<file path="src/rtl/gray_seq_pkg.sv">
// ---------------------------------------------------------------------------
// gray_seq_pkg
// Shared types and helpers for the Gray-code sequencer slice.
//   state_t   : controller FSM states (IDLE, RUN, PAUSE, DONE)
//   bin2gray  : binary -> reflected Gray conversion
//   gray2bin  : reflected Gray -> binary conversion
// Both helpers work on a GRAY_MAX_W-bit container. A narrower code that is
// zero-extended into the container converts to the correctly zero-extended
// result, so callers of any width up to GRAY_MAX_W cast in and truncate out.
// ---------------------------------------------------------------------------
package gray_seq_pkg;

    localparam int GRAY_MAX_W = 32;

    typedef enum logic [1:0] {
        IDLE  = 2'd0,
        RUN   = 2'd1,
        PAUSE = 2'd2,
        DONE  = 2'd3
    } state_t;

    function automatic logic [GRAY_MAX_W-1:0] bin2gray(input logic [GRAY_MAX_W-1:0] bin);
        return bin ^ (bin >> 1);
    endfunction

    // Each binary bit is the XOR of all Gray bits at and above it, so walk
    // down from the MSB carrying the running parity.
    function automatic logic [GRAY_MAX_W-1:0] gray2bin(input logic [GRAY_MAX_W-1:0] gray);
        logic [GRAY_MAX_W-1:0] bin;
        bin[GRAY_MAX_W-1] = gray[GRAY_MAX_W-1];
        for (int i = GRAY_MAX_W - 2; i >= 0; i--) begin
            bin[i] = bin[i+1] ^ gray[i];
        end
        return bin;
    endfunction

endpackage

</file>
<file path="src/rtl/gray_seq_ctrl_step_reg.sv">
// ---------------------------------------------------------------------------
// gray_step_reg
// N-bit reflected-Gray register that advances by one code when adv is high.
// Ports:
//   clk        in   clock
//   rst        in   asynchronous active-high reset (code -> 0)
//   adv        in   advance one code at this edge
//   gray       out  current Gray code (registered)
//   wrap_pulse out  registered pulse, high the cycle the code wraps from
//                   1000..0 back to all-zero
// N must be at least 2 and at most gray_seq_pkg::GRAY_MAX_W.
// ---------------------------------------------------------------------------
module gray_step_reg
    import gray_seq_pkg::*;
#(
    parameter int N = 5
) (
    input  logic         clk,
    input  logic         rst,
    input  logic         adv,
    output logic [N-1:0] gray,
    output logic         wrap_pulse
);

    // The last code of a reflected-Gray cycle is MSB set, everything else clear.
    localparam logic [N-1:0] WRAP_CODE = {1'b1, {(N-1){1'b0}}};

    logic [N-1:0] gray_q;
    logic [N-1:0] gray_d;
    logic         wrap_q;
    logic         wrap_d;
    logic [N-1:0] binNext;

    // Next code is computed in binary at width N so the increment wraps
    // modulo 2^N before converting back; converting an unmasked carry would
    // corrupt the Gray MSB.
    always_comb begin
        gray_d  = gray_q;
        wrap_d  = 1'b0;
        binNext = N'(gray2bin(GRAY_MAX_W'(gray_q))) + N'(1);
        if (adv) begin
            gray_d = N'(bin2gray(GRAY_MAX_W'(binNext)));
            wrap_d = (gray_q == WRAP_CODE);
        end
    end

    // Code and wrap pulse registered together so wrap lines up with the
    // first cycle the all-zero code is visible.
    always_ff @(posedge clk or posedge rst) begin
        if (rst) begin
            gray_q <= '0;
            wrap_q <= 1'b0;
        end else begin
            gray_q <= gray_d;
            wrap_q <= wrap_d;
        end
    end

    assign gray       = gray_q;
    assign wrap_pulse = wrap_q;

endmodule

</file>
<file path="src/rtl/gray_seq_ctrl.sv">
// ---------------------------------------------------------------------------
// gray_seq_ctrl
// Command-driven sequencer owning an N-bit reflected-Gray counter. Commands
// arrive over a valid/ready handshake and run either one-shot (cmd_len
// steps) or continuously (free running, wrapping) until aborted. The counter
// value persists across commands and is cleared only by rst.
// Ports:
//   clk        in   clock
//   rst        in   asynchronous active-high reset
//   cmd_valid  in   command offered (accepted only in IDLE)
//   cmd_ready  out  high only in IDLE
//   cmd_len    in   one-shot step count (LEN_W bits)
//   cmd_cont   in   1 = continuous mode, cmd_len ignored
//   pause      in   level, holds the counter while high
//   abort      in   terminates the active command, beats pause/final step
//   gray_out   out  current Gray code (registered)
//   step_cnt   out  steps taken in the current command (saturating)
//   busy       out  high in RUN or PAUSE
//   done       out  one-cycle pulse when a command completes
//   wrap       out  one-cycle pulse when gray_out wraps to all-zero
//   gray_err   out  only with GRAY_SEQ_CHECK_EN: sticky integrity error
// Optional macro GRAY_SEQ_CHECK_EN adds gray_err and its checker.
// ---------------------------------------------------------------------------
module gray_seq_ctrl
    import gray_seq_pkg::*;
#(
    parameter int N     = 5,
    parameter int LEN_W = N
) (
    input  logic             clk,
    input  logic             rst,
    input  logic             cmd_valid,
    output logic             cmd_ready,
    input  logic [LEN_W-1:0] cmd_len,
    input  logic             cmd_cont,
    input  logic             pause,
    input  logic             abort,
    output logic [N-1:0]     gray_out,
    output logic [LEN_W-1:0] step_cnt,
    output logic             busy,
    output logic             done,
    output logic             wrap
`ifdef GRAY_SEQ_CHECK_EN
    ,
    output logic             gray_err
`endif
);

    localparam logic [LEN_W-1:0] STEP_MAX = '1;

    state_t           state_q;
    state_t           state_d;
    logic [LEN_W-1:0] len_q;
    logic [LEN_W-1:0] len_d;
    logic             cont_q;
    logic             cont_d;
    logic [LEN_W-1:0] step_cnt_q;
    logic [LEN_W-1:0] step_cnt_d;
    logic [LEN_W-1:0] stepInc;
    logic             adv;

    gray_step_reg #(
        .N(N)
    ) u_step_reg (
        .clk        (clk),
        .rst        (rst),
        .adv        (adv),
        .gray       (gray_out),
        .wrap_pulse (wrap)
    );

    // Next-state and advance decode. Abort is tested first so it wins over
    // both pause and the final one-shot step. A one-shot finishes on the same
    // edge that performs its last step, comparing the incremented count
    // against the latched length.
    always_comb begin
        state_d    = state_q;
        len_d      = len_q;
        cont_d     = cont_q;
        step_cnt_d = step_cnt_q;
        adv        = 1'b0;
        stepInc    = step_cnt_q + LEN_W'(1);
        case (state_q)
            IDLE: begin
                if (cmd_valid) begin
                    len_d      = cmd_len;
                    cont_d     = cmd_cont;
                    step_cnt_d = '0;
                    if (!cmd_cont && (cmd_len == '0)) begin
                        state_d = DONE;
                    end else begin
                        state_d = RUN;
                    end
                end
            end
            RUN: begin
                if (abort) begin
                    state_d = DONE;
                end else if (pause) begin
                    state_d = PAUSE;
                end else begin
                    adv = 1'b1;
                    if (cont_q) begin
                        if (step_cnt_q != STEP_MAX) begin
                            step_cnt_d = stepInc;
                        end
                    end else begin
                        step_cnt_d = stepInc;
                        if (stepInc == len_q) begin
                            state_d = DONE;
                        end
                    end
                end
            end
            PAUSE: begin
                if (abort) begin
                    state_d = DONE;
                end else if (!pause) begin
                    state_d = RUN;
                end
            end
            DONE: begin
                state_d = IDLE;
            end
            default: begin
                state_d = IDLE;
            end
        endcase
    end

    // Controller state and latched command fields.
    always_ff @(posedge clk or posedge rst) begin
        if (rst) begin
            state_q    <= IDLE;
            len_q      <= '0;
            cont_q     <= 1'b0;
            step_cnt_q <= '0;
        end else begin
            state_q    <= state_d;
            len_q      <= len_d;
            cont_q     <= cont_d;
            step_cnt_q <= step_cnt_d;
        end
    end

    assign cmd_ready = (state_q == IDLE);
    assign busy      = (state_q == RUN) || (state_q == PAUSE);
    assign done      = (state_q == DONE);
    assign step_cnt  = step_cnt_q;

`ifdef GRAY_SEQ_CHECK_EN
    logic [N-1:0] grayPrev_q;
    logic         advPrev_q;
    logic         grayErr_q;
    logic         grayErr_d;
    logic [N-1:0] grayDiff;

    // Compare each cycle's code with the previous one: a commanded advance
    // must flip exactly one bit, and any change without one is an error.
    always_comb begin
        grayDiff  = gray_out ^ grayPrev_q;
        grayErr_d = grayErr_q;
        if (advPrev_q) begin
            if ($countones(grayDiff) != 1) begin
                grayErr_d = 1'b1;
            end
        end else if (grayDiff != '0) begin
            grayErr_d = 1'b1;
        end
    end

    // History of the code and advance command, plus the sticky flag.
    always_ff @(posedge clk or posedge rst) begin
        if (rst) begin
            grayPrev_q <= '0;
            advPrev_q  <= 1'b0;
            grayErr_q  <= 1'b0;
        end else begin
            grayPrev_q <= gray_out;
            advPrev_q  <= adv;
            grayErr_q  <= grayErr_d;
        end
    end

    assign gray_err = grayErr_q;
`endif

endmodule

</file>
<file path="config.mk">
export PLATFORM = ihp-sg13g2
export DESIGN_NAME = gray_seq_ctrl
export DESIGN_NICKNAME = d
export VERILOG_FILES = /design/src/rtl/gray_seq_pkg.sv /design/src/rtl/gray_seq_ctrl_step_reg.sv /design/src/rtl/gray_seq_ctrl.sv
export SDC_FILE = /design/constraint.sdc
export NUM_CORES = 1
export LEC_CHECK = 0
export ABC_AREA = 0
export BUFFER_PORTS_ARGS = -buffer_cell sg13g2_buf_4
export CORE_ASPECT_RATIO = 1.1
export CORE_UTILIZATION = 40
export DETAILED_ROUTE_END_ITERATION = 10
export MAX_ROUTING_LAYER = Metal4
export PLACE_DENSITY = 0.67
export SYNTH_ARGS = -nofsm -noshare
export SYNTH_HDL_FRONTEND = slang
export SYNTH_SLANG_ARGS = --single-unit
export TNS_END_PERCENT = 30
</file>
<file path="constraint.sdc">
create_clock -name clk -period 1.31 [get_ports clk]
set_input_delay 0.262 -clock clk [delete_from_list [all_inputs] [get_ports clk]]
set_output_delay 0.262 -clock clk [all_outputs]
set_load 0.03 [all_outputs]
</file>
==> metrics.csv <==
stage,metric,value,unit
floorplan,start_util,42.2,%
power_and_ir_drop,irDropWorstVdd,0.00529,V
sta,maxSlewHeadroom,92.3,%
sta,tightestPinTransition,0.194,ns
detailed_routing,ant_nets,0,
logic_synthesis,synth_area_leaders,"dfrbpq_1, mux2_1, o21ai_1, nand2_1, xor2_1",
critical_path,startpoint_type,flip-flop,
flow_run,cap_violations,0,
cts,cts_buffers,5,
power_and_ir_drop,power.clock.fraction,8.8,%
global_routing,grt_pass1_wl,5030,microns
floorplan,die_y,106,microns
detailed_routing,vias,743,
logic_synthesis,synth-xor-area-share,6.34,%
power_and_ir_drop,finalPower,2.25,mW
detailed_routing,firstDrtPassIters,4,
global_routing,grt_max_degree,9,
sta,slew_violations,0,
detailed_routing,routed-wl-metal3,1250,microns
global_routing,grt_use_total,6.43,%
cts,cts_sinks,19,
placed_design,hpwlAfterDp,2450,microns
floorplan,die_area,10500,sq um
detailed_routing,drcViolationCount,0,
critical_path,crit_type,reg2reg,
sta,finalHoldViolations,0,
sta,min_period,1.08,ns
floorplan,die_w,99.5,microns
detailed_routing,via_per_inst,5.54,
logic_synthesis,synthCells,99,
sta,fin_crit_sh,82.5,%
final_layout,syn_to_final_growth,23.8,%
logic_synthesis,yosysWarnings,1,
logic_synthesis,muxShareOfSynthArea,14.0,%
final_layout,drive_gt1_share,28.4,%
logic_synthesis,yosys.area.top_type,dfrbpq_1,
cts,ctsResizeCount,0,
outcome,status,completed,
floorplan,io_pins,25,
logic_synthesis,synth_area,1830,sq um
floorplan,core,4340,sq um
power_and_ir_drop,p_per_area,992,nW/um^2
power_and_ir_drop,switching_share,28.8,%
cts,root_buffer,buf_2,
floorplan,fp-row-count,18,
power_and_ir_drop,p_comb_share,37.5,%
worst_hold_path,hp-class,in2reg,
cts,cts.reportedPaths.clkPinSlew,0.06,ns
cts,clockBufferDepth,2,
placed_design,gp_congestion,0.586,
logic_synthesis,synth_comb_area_leader,simple AND/OR/NAND/NOR gates,
logic_synthesis,syn_nets,110,
sta,max_freq,925,MHz
logic_synthesis,synth-simple-area-share,20.9,%
final_layout,diodes,0,
power_and_ir_drop,internal_power,1.60,mW
cts,htree_levels,2,
critical_path,worstPathArrival,1.14,ns
detailed_routing,route.metal4.wl,38,microns
power_and_ir_drop,total_leakage_power,141,nW
critical_path,crit_path_max_fanout,6,
sta,drv_fanout,0,
sta,whs,0.257,ns
final_layout,nets,146,
sta,rsz0062_at_grt,false,
logic_synthesis,synth_seq_cells,19,
logic_synthesis,synth_compound_area_share,6.83,%
cts,cts_hold_buffers,0,
sta,finalSetupViolCount,0,
logic_synthesis,synth_seq_area_share,50.8,%
cts,clk_latency,0.19,ns
cts,cts_tree,built,
cts,postCtsSetupBuffers,0,
logic_synthesis,synth.distinct_cells,25,
detailed_routing,wl_per_cell,22.3,microns
placed_design,io_buffers,24,
logic_synthesis,netlist.area_leader.share,50.8,%
final_layout,final_cell_mix,"buf_4, dfrbpq_1, mux2_1",
detailed_routing,drt_wl_total,2980,microns
floorplan,taps,0,
sta,worst_clock_skew,0.00484,ns
final_layout,final_common_cell,buf_4,
power_and_ir_drop,pwr-share-seq,53.7,%
logic_synthesis,synth.avg_cell_area,18.5,sq um
sta,setup_tns,0,ns
detailed_routing,first_iter_violations,36,
detailed_routing,wl_metal2,1700,microns
global_routing,antenna_found_initial,0,
global_routing,grt_overflow_total,0,
global_routing,grt_pass1_vias,820,
critical_path,required,1.37,ns
critical_path,end_kind,flip-flop,
power_and_ir_drop,power.net_switching,0.648,mW
state kept, by name (all words and copies together), names as in the netlist:
| name | count |
|---|---|
| len_q | 5 |
| cont_q | 1 |
| u_step_reg.gray | 5 |
| u_step_reg.wrap_pulse | 1 |
| step_cnt | 5 |
| state_q | 2 |
metal layers:
| metal | track usage [%] | up-vias | part of all wire, % |
|---|---|---|---|
| Metal5 | - | - | 0 |
| Metal3 | 7.30 | 6 | 42 |
| Metal2 | 11.7 | 311 | 57 |
| Metal4 | 0 | 0 | 1.3 |
| Metal1 | - | 426 | - |
final cells by class:
cell class,count,area (sq um)
clock buffer,5,45.4
multi-input combinational,76,880
sequential,19,931
clock inverter,1,5.44
timing repair buffer,29,385
fill,258,2080
inverter,4,21.8
synth_stat cells, drive strengths merged:
library cell  instances
dfrbpq               19
mux2                 14
nand2                11
nor2                 10
o21ai                10
xor2                  5
inv                   4
nand2b                4
nor2b                 4
and2                  3
nor3                  3
xnor2                 3
nand3                 2
nand3b                2
a21oi                 1
a221oi                1
a22oi                 1
and4                  1
nor4                  1
power groups by stage:
| stage | sequential (mW) | clock [mW] | combinational, mW |
|---|---|---|---|
| floorplan | 1.28 | 0 | 0.501 |
| global placement | 1.22 | 0 | 0.846 |
| detailed placement | 1.23 | 0 | 0.853 |
| CTS | 1.21 | 0.202 | 0.859 |
| global route | 1.23 | 0.232 | 0.922 |
| finish | 1.21 | 0.197 | 0.844 |
worst max-delay path, cell delays in order (launching register included):
cell and delay [ns]:
dfrbpq_1 0.25, and4_2 0.24, nand3_1 0.12, a22oi_1 0.18, o21ai_1 0.11, o21ai_1 0.05
final timing paths:
path	start	endpoint	slack [ns]	cells after the start
worst max-delay path	step_cnt[1]$_DFFE_PP0P_	step_cnt[1]$_DFFE_PP0P_	0.23	5
worst min-delay path	cmd_len[0]	len_q[0]$_DFFE_PP0P_	0.26	2
worst max register to register	step_cnt[1]$_DFFE_PP0P_	step_cnt[1]$_DFFE_PP0P_	0.23	5
worst min register to register	len_q[1]$_DFFE_PP0P_	len_q[1]$_DFFE_PP0P_	0.34	1
max in group asynchronous	rst	u_step_reg.gray[3]$_DFFE_PP0P_	0.66	3
min in group asynchronous	rst	len_q[1]$_DFFE_PP0P_	0.41	2
logic make-up after synthesis:
| logic type | count (synthesis) |
|---|---|
| AO/OA/AOI/OAI | 13 |
| buffers and inverters | 4 |
| AND/OR/NAND/NOR | 41 |
| XOR/XNOR | 8 |
| flip-flops | 19 |
| multiplexers | 14 |
through the flow:
step	setup slack [ns]	cells	cell area, sq um	utilization, %
floorplan	0.228	99	1830	-
global placement	0.220	128	2220	51.0
detailed placement	0.192	128	2220	51.0
CTS	0.223	134	2270	52.2
global route	0.113	134	2270	52.2
finish	0.229	134	2270	52.2
(Power assumes the default switching activity.)
